**src/rtl/harry_pkg.sv**
```systemverilog
// harry_pkg
// Shared definitions for the Harry sprite path. The sprite ROM decodes the
// same HARRY_* codes, so this package is the single source of truth for them.
//   - HARRY_* : 4-bit sprite select codes (0..9)
//   - anim_mode_t : animation mode of harry_anim_ctrl
//   - run_next / clamp_code : small code helpers
package harry_pkg;

  localparam logic [3:0] HARRY_STAND  = 4'd0;
  localparam logic [3:0] HARRY_JUMP   = 4'd1;
  localparam logic [3:0] HARRY_RUN1   = 4'd2;
  localparam logic [3:0] HARRY_RUN2   = 4'd3;
  localparam logic [3:0] HARRY_RUN3   = 4'd4;
  localparam logic [3:0] HARRY_RUN4   = 4'd5;
  localparam logic [3:0] HARRY_RUN5   = 4'd6;
  localparam logic [3:0] HARRY_VINE   = 4'd7;
  localparam logic [3:0] HARRY_CLIMB1 = 4'd8;
  localparam logic [3:0] HARRY_CLIMB2 = 4'd9;

  typedef enum logic [2:0] {
    MODE_STAND = 3'd0,
    MODE_RUN   = 3'd1,
    MODE_JUMP  = 3'd2,
    MODE_VINE  = 3'd3,
    MODE_CLIMB = 3'd4
  } anim_mode_t;

  // Next run frame: RUN1..RUN5 then back to RUN1.
  function automatic logic [3:0] run_next(input logic [3:0] c);
    return (c >= HARRY_RUN5) ? HARRY_RUN1 : c + 4'd1;
  endfunction

  // Any code outside 0..9 has no sprite; show the standing frame instead.
  function automatic logic [3:0] clamp_code(input logic [3:0] c);
    return (c > HARRY_CLIMB2) ? HARRY_STAND : c;
  endfunction

endpackage

```
**src/rtl/harry_anim_ctrl_if.sv**
```systemverilog
// harry_anim_ctrl_if
// Signal bundle between the game/physics side (master) and harry_anim_ctrl
// (slave).
//   master drives : frame_tick, move_left, move_right, jump_req, grounded,
//                   on_vine, on_ladder, climb_move
//   slave drives  : harry_state[3:0], facing_left, jump_active,
//                   jump_height[JH_W-1:0], anim_mode (debug view of the FSM)
// Optional (macro HARRY_STATE_OVERRIDE_EN): master also drives dbg_sel and
// dbg_state[3:0].
//
// Handshake: there is no valid/ready pair. frame_tick is a one-Clk strobe per
// video frame; all other master signals are levels sampled only on Clk edges
// where frame_tick=1. Slave outputs are registered, change only in the Clk
// after a tick and hold otherwise (the debug override excepted).
interface harry_anim_ctrl_if #(
  parameter int JUMP_FRAMES = 32
) ();
  localparam int JH_W = $clog2(JUMP_FRAMES / 2 + 1);

  logic                   frame_tick;
  logic                   move_left;
  logic                   move_right;
  logic                   jump_req;
  logic                   grounded;
  logic                   on_vine;
  logic                   on_ladder;
  logic                   climb_move;
  logic [3:0]             harry_state;
  logic                   facing_left;
  logic                   jump_active;
  logic [JH_W-1:0]        jump_height;
  harry_pkg::anim_mode_t  anim_mode;

`ifdef HARRY_STATE_OVERRIDE_EN
  logic                   dbg_sel;
  logic [3:0]             dbg_state;

  modport master (
    output frame_tick, move_left, move_right, jump_req, grounded,
           on_vine, on_ladder, climb_move, dbg_sel, dbg_state,
    input  harry_state, facing_left, jump_active, jump_height, anim_mode
  );
  modport slave (
    input  frame_tick, move_left, move_right, jump_req, grounded,
           on_vine, on_ladder, climb_move, dbg_sel, dbg_state,
    output harry_state, facing_left, jump_active, jump_height, anim_mode
  );
`else
  modport master (
    output frame_tick, move_left, move_right, jump_req, grounded,
           on_vine, on_ladder, climb_move,
    input  harry_state, facing_left, jump_active, jump_height, anim_mode
  );
  modport slave (
    input  frame_tick, move_left, move_right, jump_req, grounded,
           on_vine, on_ladder, climb_move,
    output harry_state, facing_left, jump_active, jump_height, anim_mode
  );
`endif

endinterface

```
**src/rtl/anim_tick_div.sv**
```systemverilog
// anim_tick_div
// Modulo-N frame-tick counter used to pace sprite steps.
//   clk, rst_n : clock, asynchronous active-low reset
//   clr        : restart the count at 0 (wins over en)
//   en         : count one tick
//   step       : combinational pulse on the counted tick that wraps N-1 -> 0
module anim_tick_div #(
  parameter int N = 4
) (
  input  logic clk,
  input  logic rst_n,
  input  logic clr,
  input  logic en,
  output logic step
);
  localparam int W = (N > 1) ? $clog2(N) : 1;
  localparam logic [W-1:0] LAST = W'(N - 1);

  logic [W-1:0] cnt_q;

  assign step = en && !clr && (cnt_q == LAST);

  always_ff @(posedge clk or negedge rst_n) begin
    if (!rst_n) begin
      cnt_q <= '0;
    end else if (clr) begin
      cnt_q <= '0;
    end else if (en) begin
      cnt_q <= (cnt_q == LAST) ? '0 : cnt_q + W'(1);
    end
  end

endmodule

```
**src/rtl/harry_anim_ctrl.sv**
```systemverilog
// harry_anim_ctrl
// Upstream stage of the Harry sprite ROM: turns per-frame player/physics
// levels into the sprite code, a facing flag and a jump height offset.
// Everything advances only on frame_tick, so animation speed is independent
// of the Clk frequency.
//   Clk, Reset_n : clock, asynchronous active-low reset
//   bus (slave)  : inputs frame_tick, move_left, move_right, jump_req,
//                  grounded, on_vine, on_ladder, climb_move; outputs
//                  harry_state, facing_left, jump_active, jump_height,
//                  anim_mode (debug)
// Optional macro HARRY_STATE_OVERRIDE_EN: dbg_sel/dbg_state force
// harry_state on every Clk while the FSM keeps running underneath.
module harry_anim_ctrl
  import harry_pkg::*;
#(
  parameter int RUN_FRAME_DIV   = 4,
  parameter int CLIMB_FRAME_DIV = 8,
  parameter int JUMP_FRAMES     = 32
) (
  input  logic             Clk,
  input  logic             Reset_n,
  harry_anim_ctrl_if.slave bus
);
  localparam int JH_W = $clog2(JUMP_FRAMES / 2 + 1);
  localparam int J_W  = $clog2(JUMP_FRAMES);
  localparam logic [J_W-1:0] J_LAST = J_W'(JUMP_FRAMES - 1);
  localparam logic [J_W-1:0] J_HALF = J_W'(JUMP_FRAMES / 2);
  // May wrap to 0 for power-of-two lengths; the modular subtraction below
  // still yields JUMP_FRAMES - j.
  localparam logic [J_W-1:0] J_FULL = J_W'(JUMP_FRAMES);

  logic tick;
  logic move_one;
  assign tick     = bus.frame_tick;
  assign move_one = bus.move_left ^ bus.move_right;

  anim_mode_t      mode_q, mode_d;
  logic [3:0]      code_q, code_d;
  logic [J_W-1:0]  j_q, j_d;
  logic [JH_W-1:0] jh_q, jh_d;
  logic            jact_q, jact_d;
  logic            face_q, face_d;
  logic            armed_q, armed_d;
  logic            jump_go;
  logic            run_clr, run_en, run_step;
  logic            climb_clr, climb_en, climb_step;

  // Mode selection, in priority order. The jump rule is checked for any
  // non-JUMP mode, which gives VINE/CLIMB their "re-evaluate from the jump
  // rule" exit once their flag drops. A JUMP that just expired skips the
  // jump rule and falls through to run/stand.
  always_comb begin
    mode_d  = mode_q;
    jump_go = 1'b0;
    if (tick) begin
      if (bus.on_vine) begin
        mode_d = MODE_VINE;
      end else if (bus.on_ladder && mode_q != MODE_JUMP) begin
        mode_d = MODE_CLIMB;
      end else if (mode_q == MODE_JUMP && j_q != J_LAST) begin
        mode_d = MODE_JUMP;
      end else if (mode_q != MODE_JUMP && bus.jump_req && bus.grounded && armed_q) begin
        mode_d  = MODE_JUMP;
        jump_go = 1'b1;
      end else if (move_one) begin
        mode_d = MODE_RUN;
      end else begin
        mode_d = MODE_STAND;
      end
    end
  end

  // Dividers restart on entry; leaving a mode simply stops using its phase.
  assign run_clr   = tick && mode_d == MODE_RUN   && mode_q != MODE_RUN;
  assign run_en    = tick && mode_d == MODE_RUN   && mode_q == MODE_RUN;
  assign climb_clr = tick && mode_d == MODE_CLIMB && mode_q != MODE_CLIMB;
  assign climb_en  = tick && mode_d == MODE_CLIMB && mode_q == MODE_CLIMB && bus.climb_move;

  anim_tick_div #(.N(RUN_FRAME_DIV)) u_run_div (
    .clk   (Clk),
    .rst_n (Reset_n),
    .clr   (run_clr),
    .en    (run_en),
    .step  (run_step)
  );

  anim_tick_div #(.N(CLIMB_FRAME_DIV)) u_climb_div (
    .clk   (Clk),
    .rst_n (Reset_n),
    .clr   (climb_clr),
    .en    (climb_en),
    .step  (climb_step)
  );

  // Sprite code for the selected mode.
  always_comb begin
    code_d = code_q;
    if (tick) begin
      case (mode_d)
        MODE_STAND: code_d = HARRY_STAND;
        MODE_JUMP:  code_d = HARRY_JUMP;
        MODE_VINE:  code_d = HARRY_VINE;
        MODE_RUN: begin
          if (mode_q != MODE_RUN)  code_d = HARRY_RUN1;
          else if (run_step)       code_d = run_next(code_q);
        end
        MODE_CLIMB: begin
          if (mode_q != MODE_CLIMB) code_d = HARRY_CLIMB1;
          else if (climb_step)
            code_d = (code_q == HARRY_CLIMB1) ? HARRY_CLIMB2 : HARRY_CLIMB1;
        end
        default: code_d = HARRY_STAND;
      endcase
    end
  end

  // Jump counter, jump arming, facing and the jump outputs. The jump only
  // re-arms once jump_req has been seen low on a tick. Facing is frozen
  // whenever the mode being entered or held is JUMP or VINE.
  always_comb begin
    j_d     = j_q;
    armed_d = armed_q;
    face_d  = face_q;
    if (tick) begin
      if (mode_d != MODE_JUMP || jump_go) j_d = '0;
      else                                j_d = j_q + J_W'(1);
      if (jump_go)           armed_d = 1'b0;
      else if (!bus.jump_req) armed_d = 1'b1;
      if (move_one && mode_d != MODE_JUMP && mode_d != MODE_VINE)
        face_d = bus.move_left;
    end
    jact_d = (mode_d == MODE_JUMP);
    if (mode_d != MODE_JUMP)  jh_d = '0;
    else if (j_d <= J_HALF)   jh_d = JH_W'(j_d);
    else                      jh_d = JH_W'(J_FULL - j_d);
  end

  always_ff @(posedge Clk or negedge Reset_n) begin
    if (!Reset_n) begin
      mode_q  <= MODE_STAND;
      code_q  <= HARRY_STAND;
      j_q     <= '0;
      jh_q    <= '0;
      jact_q  <= 1'b0;
      face_q  <= 1'b0;
      armed_q <= 1'b1;
    end else begin
      mode_q  <= mode_d;
      code_q  <= code_d;
      j_q     <= j_d;
      jh_q    <= jh_d;
      jact_q  <= jact_d;
      face_q  <= face_d;
      armed_q <= armed_d;
    end
  end

  assign bus.facing_left = face_q;
  assign bus.jump_active = jact_q;
  assign bus.jump_height = jh_q;
  assign bus.anim_mode   = mode_q;

`ifdef HARRY_STATE_OVERRIDE_EN
  // Separate output register: follows dbg_state on every Clk while selected,
  // and otherwise tracks the FSM code, so the FSM resumes one Clk after
  // dbg_sel falls.
  logic [3:0] state_q;
  always_ff @(posedge Clk or negedge Reset_n) begin
    if (!Reset_n)         state_q <= HARRY_STAND;
    else if (bus.dbg_sel) state_q <= clamp_code(bus.dbg_state);
    else                  state_q <= code_d;
  end
  assign bus.harry_state = state_q;
`else
  assign bus.harry_state = code_q;
`endif

endmodule

```
**src/flat_wrapper.sv**
```systemverilog
// flat-port wrapper written by rule: the top's interface ports become plain ports
module harry_anim_ctrl_flat import harry_pkg::*;
#(
  parameter int RUN_FRAME_DIV   = 4,
  parameter int CLIMB_FRAME_DIV = 8,
  parameter int JUMP_FRAMES     = 32
)
  (Clk, Reset_n, bus_frame_tick, bus_move_left, bus_move_right, bus_jump_req, bus_grounded, bus_on_vine, bus_on_ladder, bus_climb_move, bus_harry_state, bus_facing_left, bus_jump_active, bus_jump_height, bus_anim_mode);
  harry_anim_ctrl_if #(.JUMP_FRAMES(JUMP_FRAMES)) bus_i ();
  input  logic Clk;
  input  logic Reset_n;
  input wire logic [$bits(bus_i.frame_tick)-1:0] bus_frame_tick;
  input wire logic [$bits(bus_i.move_left)-1:0] bus_move_left;
  input wire logic [$bits(bus_i.move_right)-1:0] bus_move_right;
  input wire logic [$bits(bus_i.jump_req)-1:0] bus_jump_req;
  input wire logic [$bits(bus_i.grounded)-1:0] bus_grounded;
  input wire logic [$bits(bus_i.on_vine)-1:0] bus_on_vine;
  input wire logic [$bits(bus_i.on_ladder)-1:0] bus_on_ladder;
  input wire logic [$bits(bus_i.climb_move)-1:0] bus_climb_move;
  output wire logic [$bits(bus_i.harry_state)-1:0] bus_harry_state;
  output wire logic [$bits(bus_i.facing_left)-1:0] bus_facing_left;
  output wire logic [$bits(bus_i.jump_active)-1:0] bus_jump_active;
  output wire logic [$bits(bus_i.jump_height)-1:0] bus_jump_height;
  output wire logic [$bits(bus_i.anim_mode)-1:0] bus_anim_mode;
  assign bus_i.frame_tick = bus_frame_tick;
  assign bus_i.move_left = bus_move_left;
  assign bus_i.move_right = bus_move_right;
  assign bus_i.jump_req = bus_jump_req;
  assign bus_i.grounded = bus_grounded;
  assign bus_i.on_vine = bus_on_vine;
  assign bus_i.on_ladder = bus_on_ladder;
  assign bus_i.climb_move = bus_climb_move;
  assign bus_harry_state = bus_i.harry_state;
  assign bus_facing_left = bus_i.facing_left;
  assign bus_jump_active = bus_i.jump_active;
  assign bus_jump_height = bus_i.jump_height;
  assign bus_anim_mode = bus_i.anim_mode;
  harry_anim_ctrl #(.RUN_FRAME_DIV(RUN_FRAME_DIV), .CLIMB_FRAME_DIV(CLIMB_FRAME_DIV), .JUMP_FRAMES(JUMP_FRAMES)) u_core (.Clk(Clk), .Reset_n(Reset_n), .bus(bus_i));
endmodule
```
**config.mk**
```make
export PLATFORM = asap7
export DESIGN_NAME = harry_anim_ctrl_flat
export DESIGN_NICKNAME = d
export VERILOG_FILES = /design/src/rtl/harry_pkg.sv /design/src/rtl/harry_anim_ctrl_if.sv /design/src/rtl/anim_tick_div.sv /design/src/rtl/harry_anim_ctrl.sv /design/src/flat_wrapper.sv
export SDC_FILE = /design/constraint.sdc
export NUM_CORES = 1
export LEC_CHECK = 0
export BUFFER_PORTS_ARGS = -buffer_cell BUFx2_ASAP7_75t_R
export CORE_UTILIZATION = 40
export CORNER = TC
export CTS_BUF_LIST = BUFx4_ASAP7_75t_R BUFx8_ASAP7_75t_R
export CTS_CLUSTER_SIZE = 20
export DETAILED_ROUTE_END_ITERATION = 7
export SLEW_MARGIN = 20
export SYNTH_ARGS = -nofsm -noshare
export SYNTH_HDL_FRONTEND = slang
export SYNTH_SLANG_ARGS = --single-unit
```
**constraint.sdc**
```tcl
# times in ps, capacitances in fF
create_clock -name Clk -period 460 [get_ports Clk]
set_input_delay 69 -clock Clk [delete_from_list [all_inputs] [get_ports Clk]]
set_output_delay 69 -clock Clk [all_outputs]
set_load 0.5 [all_outputs]
```
---- Word level (Yosys, flattened, before mapping) ----
Cells that the tools add are included.
Widths: inputs -> output; s select.
storage, ports and cells
  flip-flop bits (word level) ............. 25
  input port bits ......................... 10
  word-level logic and storage cells ...... 92
  output and inout port bits .............. 14
cells by class
  $lt $le $gt $ge ......................... 2
  reduce and logical (&&, ||, !) cells .... 26
  bitwise operators ....................... 1
  multiplexer cells ....................... 30
  $add $sub $neg .......................... 5
  equality and inequality tests ........... 19
operators with widths
  operator             count
  $mux 3               8
  $mux 4               5
  $mux 5               4
  $logic_and 1x1->1    18
  $pmux 4 s4           1
  $ne 3x2->1 const B   5
  $eq 3x2->1 const B   3
  $eq 3x3->1 const B   3
  $mux 1               9
  $eq 3x1->1 const B   2
  $mux 2               3
  $add 5x1->5 const B  1
  $le 5x5->1 const B   1
  $ne 5x5->1 const B   1
  $sub 1x5->5 const A  1
  $add 4x1->4 const B  1
  $eq 4x4->1 const B   1
  $ge 4x3->1 const B   1
  $reduce_and 2->1     2
  $reduce_bool 2->1    2
  $add 3x1->3 const B  1
  $ne 3x1->1 const B   1
  $ne 3x3->1 const B   1
  $reduce_and 3->1     1
  other kinds (6)      7

---- Logic depth before layout (Yosys ltp) ----
Gate-level depths: netlist (run 1).
  depth after elaboration ................. 18
  mapped depth ............................ 9
  gate-level depth less buffers ........... 7

---- By module ----
A second synthesis (run 1) with hierarchy kept.
second synthesis, totals
  cells, all modules ...................... 176
  area, all modules ....................... 23.459 µm²
modules (own cells, without submodules)
  module                               sequential area each (µm²)  times used  area an instance (µm²)  cells an instance
  harry_anim_ctrl                      7.582                       1           19.552                  147
  anim_tick_div at u_core.u_climb_div  1.137                       1           2.304                   17
  anim_tick_div at u_core.u_run_div    0.758                       1           1.604                   12

---- Worst setup path before layout (run 1) ----
OpenSTA, ideal clock, no wires.
  kind .................................... reg-to-reg
  start point ............................. reg u_core.j_q[0]
  end point ............................... reg u_core.jh_q[4] (netlist: u_core.bus.jump_height[4])
  cell stages (with the launch flop) ...... 10
  arrival time ............................ 315.0 ps
  data required time ...................... 438.0 ps
  setup time .............................. 22.0 ps
  setup slack ............................. 122.9 ps
  cells stage by stage .................... DFFASRHQNx1 > BUFx6f > OR5x1 > NAND3x1 > AO32x1 > BUFx6f > OA31x2 > NOR2x2 > INVx3 > AND5x2
on the way
  word-level cells in the longest chain between the ends .. 13
  elaborated cells between the ends (all ways) .. 19
  classes of those cells .................. 2 x add/sub; 1 x order compare; 2 x eq/ne; 12 x mux; 2 x reduce/logical
ends and longest elaborated chain
  element                                           RTL line                                        RTL
  from (decl)                                       harry_anim_ctrl.sv:39                           logic [J_W-1:0] j_q, j_d;
  from (signal assigned)                            harry_anim_ctrl.sv:150                          j_q <= j_d;
  $ne 5x5->1                                        harry_anim_ctrl.sv:60                           end else if (mode_q == MODE_JUMP && j_q != J_LAST) begin
  $logic_and 1x1->1                                 harry_anim_ctrl.sv:60
  $mux 3                                            harry_anim_ctrl.sv:60
  $mux 3                                            harry_anim_ctrl.sv:58                           end else if (bus.on_ladder && mode_q != MODE_JUMP) begin
  $mux 3                                            harry_anim_ctrl.sv:56                           if (bus.on_vine) begin
  $mux 3                                            harry_anim_ctrl.sv:55                           if (tick) begin
  $ne 3x2->1                                        harry_anim_ctrl.sv:125                          if (mode_d != MODE_JUMP || jump_go) j_d = '0;
  $logic_or 1x1->1                                  harry_anim_ctrl.sv:125
  $mux 5 (*)                                        harry_anim_ctrl.sv:125
  $mux 5 (*)                                        harry_anim_ctrl.sv:124                          if (tick) begin
  net u_core.j_d[2]                                 harry_anim_ctrl.sv:39
  $sub 1x5->5 / $le 5x5->1 (equally long branches)  harry_anim_ctrl.sv:135, harry_anim_ctrl.sv:134
  $mux 5 (*)                                        harry_anim_ctrl.sv:134                          else if (j_d <= J_HALF) jh_d = JH_W'(j_d);
  $mux 5 (*)                                        harry_anim_ctrl.sv:133                          if (mode_d != MODE_JUMP) jh_d = '0;
  net u_core.jh_d[4]                                harry_anim_ctrl.sv:40                           logic [JH_W-1:0] jh_q, jh_d;
  to (signal assigned)                              harry_anim_ctrl.sv:151                          jh_q <= jh_d;
  to (decl)                                         harry_anim_ctrl.sv:40
Mark *: on every way through the listed nets, which the timed path passes. The rest lies on a longest branch.
A chain may end at the register's enable or synchronous reset.

---- Final worst setup path (run 1) ----
  start point ............................. reg u_core.j_q[0]
  end point ............................... reg u_core.jh_q[3] (netlist: u_core.bus.jump_height[3])
on the way
  word-level cells in the longest chain between the ends .. 13
  elaborated cells between the ends (all ways) .. 19
  classes of those cells .................. 2 x add/sub; 1 x order compare; 2 x eq/ne; 12 x mux; 2 x reduce/logical
ends and longest elaborated chain
  element                                           RTL line
  $ne 5x5->1                                        harry_anim_ctrl.sv:60
  $logic_and 1x1->1                                 harry_anim_ctrl.sv:60
  $mux 3                                            harry_anim_ctrl.sv:60
  $mux 3                                            harry_anim_ctrl.sv:58
  $mux 3                                            harry_anim_ctrl.sv:56
  $mux 3                                            harry_anim_ctrl.sv:55
  $ne 3x2->1                                        harry_anim_ctrl.sv:125, harry_anim_ctrl.sv:133
  $logic_or 1x1->1                                  harry_anim_ctrl.sv:125
  $mux 5                                            harry_anim_ctrl.sv:125
  $mux 5                                            harry_anim_ctrl.sv:124
  $sub 1x5->5 / $le 5x5->1 (equally long branches)  harry_anim_ctrl.sv:135, harry_anim_ctrl.sv:134
  $mux 5                                            harry_anim_ctrl.sv:134
  $mux 5 (*)                                        harry_anim_ctrl.sv:133
  net u_core.jh_d[3]                                harry_anim_ctrl.sv:40
Marked as above.

==> results of run 1 <==
state kept, by name, indices dropped and copies added (netlist names):
signal	count
u_core.j_q	5
u_core.bus.facing_left	1
u_core.u_run_div.cnt_q	2
u_core.u_climb_div.cnt_q	3
u_core.bus.harry_state	4
u_core.bus.jump_active	1
u_core.bus.jump_height	5
u_core.armed_q	1
u_core.bus.anim_mode	3
layout make-up:
cell class	instances	area (sq um)	area share [%]
well taps	56	1.63	5.83
clock inverters	1	0.0583	0.208
tie cells	25	1.09	3.90
clock buffers	3	0.306	1.09
repair buffers	23	1.68	5.98
inverters	28	1.28	4.58
multi-input cells	106	12.5	44.6
flip-flops and latches	25	9.48	33.8
stage by stage:
step,hold WS [ps],instance area (sq um),utilization [%],cells
floorplan,42.3,24.9,-,188
global placement,60.3,27.7,47.7,263
finish,27.2,28.0,48.3,267
global route,29.6,28.0,48.3,267
detailed placement,59.7,27.7,47.7,263
CTS,29.1,28.0,48.3,267
worst max-delay path: cells and delay by family, from the launching register on:
kind | cells | cell delay [ps]
DFF | 1 | 90
AOI/OAI and AO/OA | 3 | 138
xor gates and xnor gates | 1 | 37
and+or+nand+nor | 3 | 96
metal layers:
| layer | track usage [%] | up-vias |
|---|---|---|
| M1 | - | 634 |
| M2 | 13.4 | 878 |
| M3 | 9.32 | 63 |
| M4 | 1.56 | 15 |
| M5 | 1.67 | 0 |
| M6 | 0 | 0 |
| M7 | 0 | - |
synthesized netlist by cell type, drive strengths merged (3+ instances only):
| library cell | count | area share, % |
|---|---|---|
| OA21 | 15 | 6.4 |
| OA211 | 3 | 1.5 |
| AND3 | 9 | 3.8 |
| XNOR2 | 4 | 2.8 |
| INV | 28 | 5.4 |
| NAND2 | 8 | 2.9 |
| NOR2 | 10 | 4.2 |
| DFFASRHQN | 25 | 40 |
| XOR2 | 5 | 3.4 |
| BUF | 4 | 2.1 |
| AO21 | 8 | 2.9 |
| AND2 | 5 | 2.3 |
| OR3 | 5 | 1.8 |
| OR4 | 4 | 1.8 |
| AO221 | 3 | 1.8 |
| OAI21 | 3 | 1.5 |
| AND4 | 4 | 1.8 |
path summary, 6_finish.rpt:
check	start	slack, ps	cells after the start	end
min reg2reg	u_core.u_climb_div.cnt_q[2]	59	1	u_core.u_climb_div.cnt_q[2]
max reg2reg	u_core.j_q[0]	84	7	u_core.bus.jump_height[3]
min	Reset_n	27	1	u_core.bus.jump_active
max in group asynchronous	Reset_n	379	1	u_core.armed_q
min in group Clk	bus_move_left	31	3	u_core.bus.facing_left
max	u_core.j_q[0]	84	7	u_core.bus.jump_height[3]
power by group:
| part | leakage, nW | internal, mW | switching (mW) |
|---|---|---|---|
| Clock | 0.409 | 0.0125 | 0.0193 |
| Sequential | 4.00 | 0.0581 | 0.0114 |
| Combinational | 13.9 | 0.0262 | 0.0272 |
kinds of logic after synthesis:
logic type / Yosys count / share of synthesized area, %
compound gates: 44 / 22.5
xor+xnor: 9 / 6.12
fa+ha+maj: 1 / 0.612
buf+inv: 32 / 7.53
flops: 25 / 39.8
other cells: 1 / 0.184
simple gates: 52 / 23.3
==> summary.md, run 1 <==
| Metric | Value |
|---|---|
| Commonest non-fill, non-tap cells in the layout | `25 x INVx1, 25 x DFFASRHQNx1, 25 x TIEHIx1` |
| Post-synth top flop | `DFFASRHQNx1` |
| DIE AREA | `94.4 sq um` |
| First drt pass iteration count | `3` |
| Cts hold-fix bufs | `0` |
| Crit-path cells | `OR5x1, NAND3x1, AO32x1, OA31x2, AOI211x1, XOR2x2, AND2x2` |
| Routed vias | `1590` |
| Avg Inst Size Synth | `0.145 sq um` |
| RSZ-0062 raised after global routing | `no` |
| Fmax | `2660 MHz` |
| Number of max-cap violations | `0` |
| CTS tree | `built` |
| Static Leak | `18.3 nW` |
| Rel. slew slack | `65.1%` |
| Clk Latency, worst-skew pair | `54 ps` |
| Setup violators final | `0` |
| H-tree depth | `1` |
| Outcome | `completed` |
| Synth cell types | `41` |
| Area Growth Syn to Fin | `17.7%` |
| CP max-delay cell | `DFFASRHQNx1` |
| Site Rows | `28` |
| Effective utilization at floorplan | `41.1%` |
| DRC | `0` |
| Yosys warns | `1` |
| Share of post-route cells with drive strength above 1 | `34.6%` |
| CTS Buf Count | `3` |
| Pin count of the biggest net entering global routing | `26` |
| Post-CTS Repair Setup Buffers | `0` |
| Worst setup EP type | `flop` |
| Place WS | `74.3 ps` |
| Vias in the first global route | `1467` |
| Ports | `24` |
| # fillers | `330` |
| Placeable Area | `58.0 sq um` |
| Tcrit/Tclk final | `81.8%` |
| Congestion Overflow GR | `0` |
| Final wirelength | `396 microns` |
| Detail Route Antenna Nets | `0` |
| First-pass GRT wire length | `670 microns` |
| WL M2 | `178 microns` |
| Post-Synthesis Cells | `164` |
| Clk_skew | `3.07 ps` |
| CP max FO | `9` |
| Total GRT Usage | `5.29%` |
| Die W | `9.72 microns` |
| Drt wl/cell | `1.48 microns` |
| Final worst-path setup slack | `83.5 ps` |
| Worst hold path type | `input pin to async pin` |
| Period minus WS final | `376 ps` |
| M3 wire length | `177 microns` |
| Peak VDD IR | `1.40 mV` |
| # diodes | `0` |
| Clock Pin Slew Worst Setup and Hold Paths | `27 ps` |
| PostCTS Resize Cnt | `0` |
| Port bufs | `23` |
| #FFs+latches synth | `25` |
| Startpoint types | `flop` |
| Async S/R FF share, synth | `100%` |
| Pins Over Slew Limit | `0` |
| Clock sink count | `25` |
| Register area share after synthesis | `39.8%` |
| Largest stage delay on the critical path | `90 ps` |
| Die H | `9.72 microns` |
| CTS root buf | `BUFx4` |
| M4 wire len | `31 microns` |
| RD Place Congestion | `0.588` |
| Nets | `222` |
| Slew @ Worst Pin | `112 ps` |
| Final Hold Vio Count | `0` |
| Initial DRC Count | `22` |
| WP data required | `501 ps` |
| Synthesized area | `23.8 sq um` |
| Max layer used | `M5` |
| CTS max path bufs | `2` |
| Pwr dens | `5520 mW/mm^2` |
| Via density | `5.96` |
| Final Power | `0.155 mW` |
| WS Path Type | `flop to flop` |
| Setup TNS | `0 ps` |
| HPWL Detailed | `313 microns` |
| Data arrival time of the worst path | `417 ps` |
No activity file was read; power rests on OpenSTA's default activity.
==> run 2: changes to the inputs <==
ABC_AREA = 1   (was default)
clock period = 361 ps   (was 460 ps; I/O delays follow)
==> summary.md, run 2 <==
| Metric | Value |
|---|---|
| Commonest non-fill, non-tap cells in the layout | `37 x INVx1, 25 x DFFASRHQNx1, 25 x TIEHIx1` |
| Total GRT Usage | `5.19% (-0.10 points)` |
| Post-synth top flop | `DFFASRHQNx1` |
| Avg Inst Size Synth | `0.131 sq um (-9.7%)` |
| Site Rows | `28 (unchanged)` |
| Rel. slew slack | `65.3% (+0.24 points)` |
| Ports | `24 (unchanged)` |
| CTS Buf Count | `3 (unchanged)` |
| Initial DRC Count | `25 (+14%)` |
| Reg-to-Reg End | `u_core.bus.harry_state[0]` |
| Synthesized area | `23.7 sq um (-0.37%)` |
| Share of post-route cells with drive strength above 1 | `25.4% (-9.2 points)` |
| WP data required | `398 ps (-103 ps)` |
| GR Util M4 | `1.69% (+0.13 points)` |
| Worst r2r src | `u_core.bus.anim_mode[2]` |
| Period minus WS final | `345 ps (-31.4 ps)` |
| Fmax | `2900 MHz (+9.1%)` |
| Top cell type's share of synthesized area | `40.0% (+0.15 points)` |
| HPWL Detailed | `314 microns (+0.51%)` |
| First-pass GRT wire length | `640 microns (-4.5%)` |
| Clock Pin Slew Worst Setup and Hold Paths | `25 ps (about the same)` |
| Pin count of the biggest net entering global routing | `26 (unchanged)` |
| Slew @ Worst Pin | `111 ps (-0.758 ps)` |
| Area Growth Syn to Fin | `21.1%` |
| Net Sw Frac | `37.9% (+0.48 points)` |
| Die W | `9.70 microns (-0.15%)` |
| R2R setup slack | `16 ps (-68 ps)` |
| Worst setup EP type | `flop` |
| PostCTS Resize Cnt | `0 (unchanged)` |
| Post-CTS Repair Setup Buffers | `0 (unchanged)` |
| DRC | `0 (unchanged)` |
| Most frequent cell after synthesis | `INVx1` |
| Design area | `28.7 sq um (+2.5%)` |
| Yosys warns | `1 (unchanged)` |
| Most common cell after layout, fill and taps aside | `INVx1` |
| Clk Latency, worst-skew pair | `54 ps (about the same)` |
| Async S/R FF share, synth | `100% (unchanged)` |
| Final Power | `0.221 mW (+43%)` |
| Number of max-cap violations | `0 (unchanged)` |
| CP max FO | `7 (-2)` |
| Cts hold-fix bufs | `0 (unchanged)` |
| RSZ-0062 raised after global routing | `no` |
| Setup TNS | `0 ps (unchanged)` |
| Via density | `5.42 (-9.0%)` |
| CTS max path bufs | `2 (unchanged)` |
| Routed vias | `1582 (-0.50%)` |
| Placeable Area | `58.0 sq um (unchanged)` |
| #FFs+latches synth | `25 (unchanged)` |
| Tcrit/Tclk final | `95.6% (+14 points)` |
| Final wirelength | `387 microns (-2.3%)` |
| WS Path Type | `flop to flop` |
| Worst hold path type | `input pin to async pin` |
| Top cell family by delay on the critical path | `compound AO/OA/AOI/OAI gates` |
| Critical path origin | `u_core.bus.anim_mode[2]` |
| # diodes | `0 (unchanged)` |
| CTS root buf | `BUFx4` |
| H-tree depth | `1 (unchanged)` |
| Static Leak | `18.7 nW (+1.9%)` |
| Clock power frac | `20.0% (-0.6 points)` |
| Post-Synthesis Cells | `181 (+10%)` |
| Cell Area, Placed | `28.3 sq um (+2.4%)` |
| Post-synth top cells | `37 x INVx1, 25 x DFFASRHQNx1, 18 x NAND2x1` |
| GR Util M3 | `9.24% (-0.082 points)` |
| Drt wl/cell | `1.33 microns (-11%)` |
| Detail Route Antenna Nets | `0 (unchanged)` |
| Worst path buffer plus inverter count | `1 (+1)` |
| Die H | `9.70 microns (-0.15%)` |
| Nets | `247 (+11%)` |
| Crit-path cells | `NAND2x1, OAI21x1, NAND2x1, NOR3x1, OAI21x1, INVx1, NOR2x1, AO21x1, AO21x1, NAND2x1, OAI21x1` |
| Setup violators final | `0 (unchanged)` |
| P_sw | `0.0837 mW (+45%)` |
| Clock sink count | `25 (unchanged)` |
| Startpoint types | `flop` |
| Synth area leaders | `DFFASRHQNx1 40%, INVx1 6.8%, NAND2x1 6.6%` |
| Peak VDD IR | `2.12 mV (+51%)` |
| Grt peak-use layer | `M2` |
| Synth cell types | `30 (-27%)` |
| Data arrival time of the worst path | `382 ps (-35 ps)` |
| RD Place Congestion | `0.533 (-9.4%)` |
| Comb pwr share | `38.9% (+4.4 points)` |
| Congestion Overflow GR | `0 (unchanged)` |
| M2 Track Usage GR | `13.1% (-0.35 points)` |
| Effective utilization at floorplan | `40.9% (-0.15 points)` |
| Sequential power share | `41.1% (-3.9 points)` |
| Port bufs | `23 (unchanged)` |
| R2R depth | `11 (+4)` |
| Register area share after synthesis | `40.0% (+0.15 points)` |
| DIE AREA | `94.1 sq um (-0.31%)` |
| CP max-delay cell | `DFFASRHQNx1` |
| Final Hold Vio Count | `0 (unchanged)` |
| Pwr dens | `7680 mW/mm^2 (+39%)` |
| Post-synth top area cell | `DFFASRHQNx1` |
| CTS tree | `built` |
| Outcome | `completed` |
| Pins Over Slew Limit | `0 (unchanged)` |
| Largest stage delay on the critical path | `77 ps (-13 ps)` |
| Vias in the first global route | `1410 (-3.9%)` |
| First drt pass iteration count | `3 (unchanged)` |
| Clk_skew | `2.99 ps (-0.0773 ps)` |
| Internal Power | `0.137 mW (+42%)` |
[run 2: cell count changes after synthesis, sizes merged, moves of 5 or more]
cell   previous run  this run
INV              28        40
NAND2             8        20
OA21             15         3
AO21              8        13
NOR2             10        18
OAI21             3        10
AOI21             2         7
[run 2: cells by family after synthesis]
group,after synthesis,share of synthesized area [%]
xor+xnor,6,4.06
simple gates,70,30.0
compound gates,36,16.4
other cells,1,0.184
buf+inv,43,9.40
flops,25,40.0
[run 2: layer usage]
layer | vias to the layer above | part of all wire (%) | wire length, microns
M1 | 649 | - | -
M2 | 858 | 46 | 177
M3 | 61 | 44 | 170
M4 | 14 | 7.5 | 29
M5 | 0 | 2.6 | 10
M6 | 0 | 0 | 0
M7 | - | 0 | 0
[run 2: area by class of cell]
cell class	count	area [sq um]
clock buffer	4	0.408
fill	336	29.2
inverter	40	1.87
timing repair buffer	30	2.29
sequential	25	9.48
multi-input combinational	112	12.0
tie	25	1.09
tap	56	1.63
[run 2: power groups by stage]
stage | registers (mW) | clock network (mW) | logic [mW]
4_1_cts | 0.0909 | 0.0452 | 0.0867
2_1_floorplan | 0.0920 | 0 | 0.0670
3_3_place_gp | 0.0929 | 0 | 0.0861
5_1_grt | 0.0917 | 0.0474 | 0.0911
6_report | 0.0907 | 0.0441 | 0.0859
3_5_place_dp | 0.0929 | 0 | 0.0863
[run 2: how the worst max path moves through the flow]
stage                                     end  slack (ps)  depth (start not counted)
detailed placement  u_core.bus.harry_state[2]          13                         11
global route        u_core.bus.harry_state[1]           2                         12
floorplan           u_core.bus.jump_height[3]           8                         13
CTS                 u_core.bus.harry_state[2]          16                         11
finish              u_core.bus.harry_state[0]          16                         11
global placement    u_core.bus.harry_state[1]          14                         11
[run 2: stage by stage]
stage,setup slack (ps),std cells,hold slack (ps),utilization [%]
floorplan,7.86,205,27.5,-
global route,2.36,292,14.8,49.6
detailed placement,12.9,288,59.0,48.9
CTS,15.8,292,15.0,49.6
finish,15.9,292,13.8,49.6
global placement,13.6,288,57.5,48.9
==> run 3: changes to the inputs <==
==> constraint.sdc (replaced) <==
# times in ps, capacitances in fF
create_clock -name Clk -period 361 [get_ports Clk]
set_input_delay 18.05 -clock Clk [delete_from_list [all_inputs] [get_ports Clk]]
set_output_delay 18.05 -clock Clk [all_outputs]
set_load 0.5 [all_outputs]
==> summary.md, run 3 (synthesized netlist as in run 2, its figures left out) <==
| Metric | Value |
|---|---|
| Via density | `5.44 (+0.46%)` |
| Ports | `24 (unchanged)` |
| Routed vias | `1622 (+2.5%)` |
| Post-CTS Repair Setup Buffers | `0 (unchanged)` |
| Area Growth Syn to Fin | `23.0%` |
| Internal Power | `0.138 mW (+0.60%)` |
| WS Path Type | `flop to flop` |
| Placeable Area | `58.0 sq um (unchanged)` |
| Outcome | `completed` |
| Worst setup EP type | `flop` |
| Final wirelength | `401 microns (+3.6%)` |
| Nets | `253 (+2.4%)` |
| CTS tree | `built` |
| Detail Route Antenna Nets | `0 (unchanged)` |
| Data arrival time of the worst path | `384 ps (about the same)` |
| Effective utilization at floorplan | `40.9% (unchanged)` |
| CTS Buf Count | `3 (unchanged)` |
| Worst hold path type | `input pin to flop` |
| WP data required | `399 ps (about the same)` |
| Clock sink count | `25 (unchanged)` |
| Total GRT Usage | `5.31% (+0.12 points)` |
| Sequential power share | `40.9% (-0.2 points)` |
| Vias in the first global route | `1461 (+3.6%)` |
| Die H | `9.70 microns (unchanged)` |
| Port bufs | `23 (unchanged)` |
| Share of post-route cells with drive strength above 1 | `27.7% (+2.3 points)` |
| Pins Over Slew Limit | `0 (unchanged)` |
| Net Sw Frac | `38.0% (+0.088 points)` |
| Clock power frac | `20.1% (about the same)` |
| H-tree depth | `1 (unchanged)` |
| Initial DRC Count | `35 (+40%)` |
| First drt pass iteration count | `2 (-1)` |
| Top cell family by delay on the critical path | `compound AO/OA/AOI/OAI gates` |
| Hold Worst Slack | `8.89 ps (-4.90 ps)` |
| Pwr dens | `7620 mW/mm^2 (-0.77%)` |
| Period minus WS final | `346 ps (+0.512 ps)` |
| Clk_skew | `3.26 ps (+0.271 ps)` |
| Fmax | `2890 MHz (-0.15%)` |
| RSZ-0062 raised after global routing | `no` |
| CP max FO | `4 (-3)` |
| First-pass GRT wire length | `664 microns (+3.8%)` |
| Die W | `9.70 microns (unchanged)` |
| CP max-delay cell | `DFFASRHQNx1` |
| HPWL Detailed | `315 microns (+0.32%)` |
| Final Hold Vio Count | `0 (unchanged)` |
| Crit-path cells | `NAND2x1, OAI21x1, NOR2x2, AO21x1, NOR2x2, BUFx3, AOI21x1, NOR3x1, OAI21x1, OAI21x1, NOR2x2` |
| Setup violators final | `0 (unchanged)` |
| Number of max-cap violations | `0 (unchanged)` |
| Congestion Overflow GR | `0 (unchanged)` |
| RD Place Congestion | `0.526 (-1.4%)` |
| Largest stage delay on the critical path | `77 ps (about the same)` |
| Tcrit/Tclk final | `95.7% (+0.14 points)` |
| Worst path buffer plus inverter count | `1 (unchanged)` |
| # diodes | `0 (unchanged)` |
| Pin count of the biggest net entering global routing | `25 (-3.8%)` |
| Peak VDD IR | `1.94 mV (-8.3%)` |
| P_sw | `0.0845 mW (+0.97%)` |
| Drt wl/cell | `1.35 microns (+1.5%)` |
| Comb pwr share | `39.0% (about the same)` |
| Clk Latency, worst-skew pair | `54 ps (about the same)` |
| Most common cell after layout, fill and taps aside | `INVx1` |
| CTS max path bufs | `2 (unchanged)` |
| Static Leak | `19.1 nW (+2.1%)` |
| Rel. slew slack | `63.3% (-2.0 points)` |
| Site Rows | `28 (unchanged)` |
| DRC | `0 (unchanged)` |
| Setup TNS | `0 ps (unchanged)` |
| CTS root buf | `BUFx4` |
| DIE AREA | `94.1 sq um (unchanged)` |
| Commonest non-fill, non-tap cells in the layout | `37 x INVx1, 30 x BUFx2, 25 x DFFASRHQNx1, 25 x TIEHIx1, 18 x NAND2x1` |
| Clock Pin Slew Worst Setup and Hold Paths | `27 ps (+2 ps)` |
| Slew @ Worst Pin | `117 ps (+6.49 ps)` |
| Startpoint types | `flop` |
[run 3: cell types whose count changed in the layout (fill, tap and decap cells not counted), sizes merged]
cell and delta:
BUF +6
[run 3: path summary, 6_finish.rpt]
check	end	from	slack, ps	cells past startpoint
min in group asynchronous	u_core.armed_q	Reset_n	12	5
max	u_core.bus.jump_height[3]	u_core.bus.anim_mode[2]	15	11
min	u_core.u_run_div.cnt_q[0]	bus_frame_tick	9	3
max reg2reg	u_core.bus.jump_height[3]	u_core.bus.anim_mode[2]	15	11
min reg2reg	u_core.u_climb_div.cnt_q[2]	u_core.u_climb_div.cnt_q[2]	56	1
max in group asynchronous	u_core.j_q[2]	Reset_n	287	5
[run 3: layout make-up]
type                            count  area (sq um)
Tap cell                           56          1.63
Clock buffer                        4         0.408
Multi-Input combinational cell    112          12.0
Inverter                           40          1.87
Sequential cell                    25          9.48
Fill cell                         338          28.8
Timing Repair Buffer               36          2.71
Tie cell                           25          1.09
[run 3: through the flow]
step / util, % / instances / total power [mW] / setup WS, ps / cell area (sq um)
final: 50.3 / 298 / 0.222 / 15.4 / 29.2
after global routing: 50.3 / 298 / 0.232 / 0.0274 / 29.2
after CTS: 50.3 / 298 / 0.224 / 13.3 / 29.2
after detailed placement: 48.7 / 287 / 0.179 / 10.9 / 28.2
after global placement: 48.7 / 287 / 0.179 / 14.4 / 28.2
after floorplan: - / 205 / 0.159 / 7.86 / 24.8
[run 3: worst reg2reg max path: cells and delay by family, from the launching register on]
family                 cells  stage delay, ps
AO/OA/AOI/OAI              5             119
flip-flops                 1              77
buffers and inverters      1              26
AND/OR/NAND/NOR            5             108
[run 3: power by group through the flow]
| stage | registers (mW) | logic [mW] | clock network (mW) |
|---|---|---|---|
| 2_1_floorplan | 0.0920 | 0.0670 | 0 |
| 3_3_place_gp | 0.0929 | 0.0858 | 0 |
| 3_5_place_dp | 0.0930 | 0.0857 | 0 |
| 4_1_cts | 0.0910 | 0.0874 | 0.0459 |
| 5_1_grt | 0.0920 | 0.0919 | 0.0480 |
| 6_report | 0.0909 | 0.0867 | 0.0448 |
[run 3: per-layer routing]
layer | routed length (microns) | GRT usage, %
M2 | 182 | 13.3
M3 | 185 | 9.56
M4 | 23 | 1.56
M5 | 9 | 1.67
M6 | 0 | 0
M7 | 0 | 0
[run 3: timing repair]
item                                    CTS  global route
hold buffers                              7             0
endpoints found under the setup margin    0             1
resized for setup                         0             1
endpoints found under the hold margin    27             0
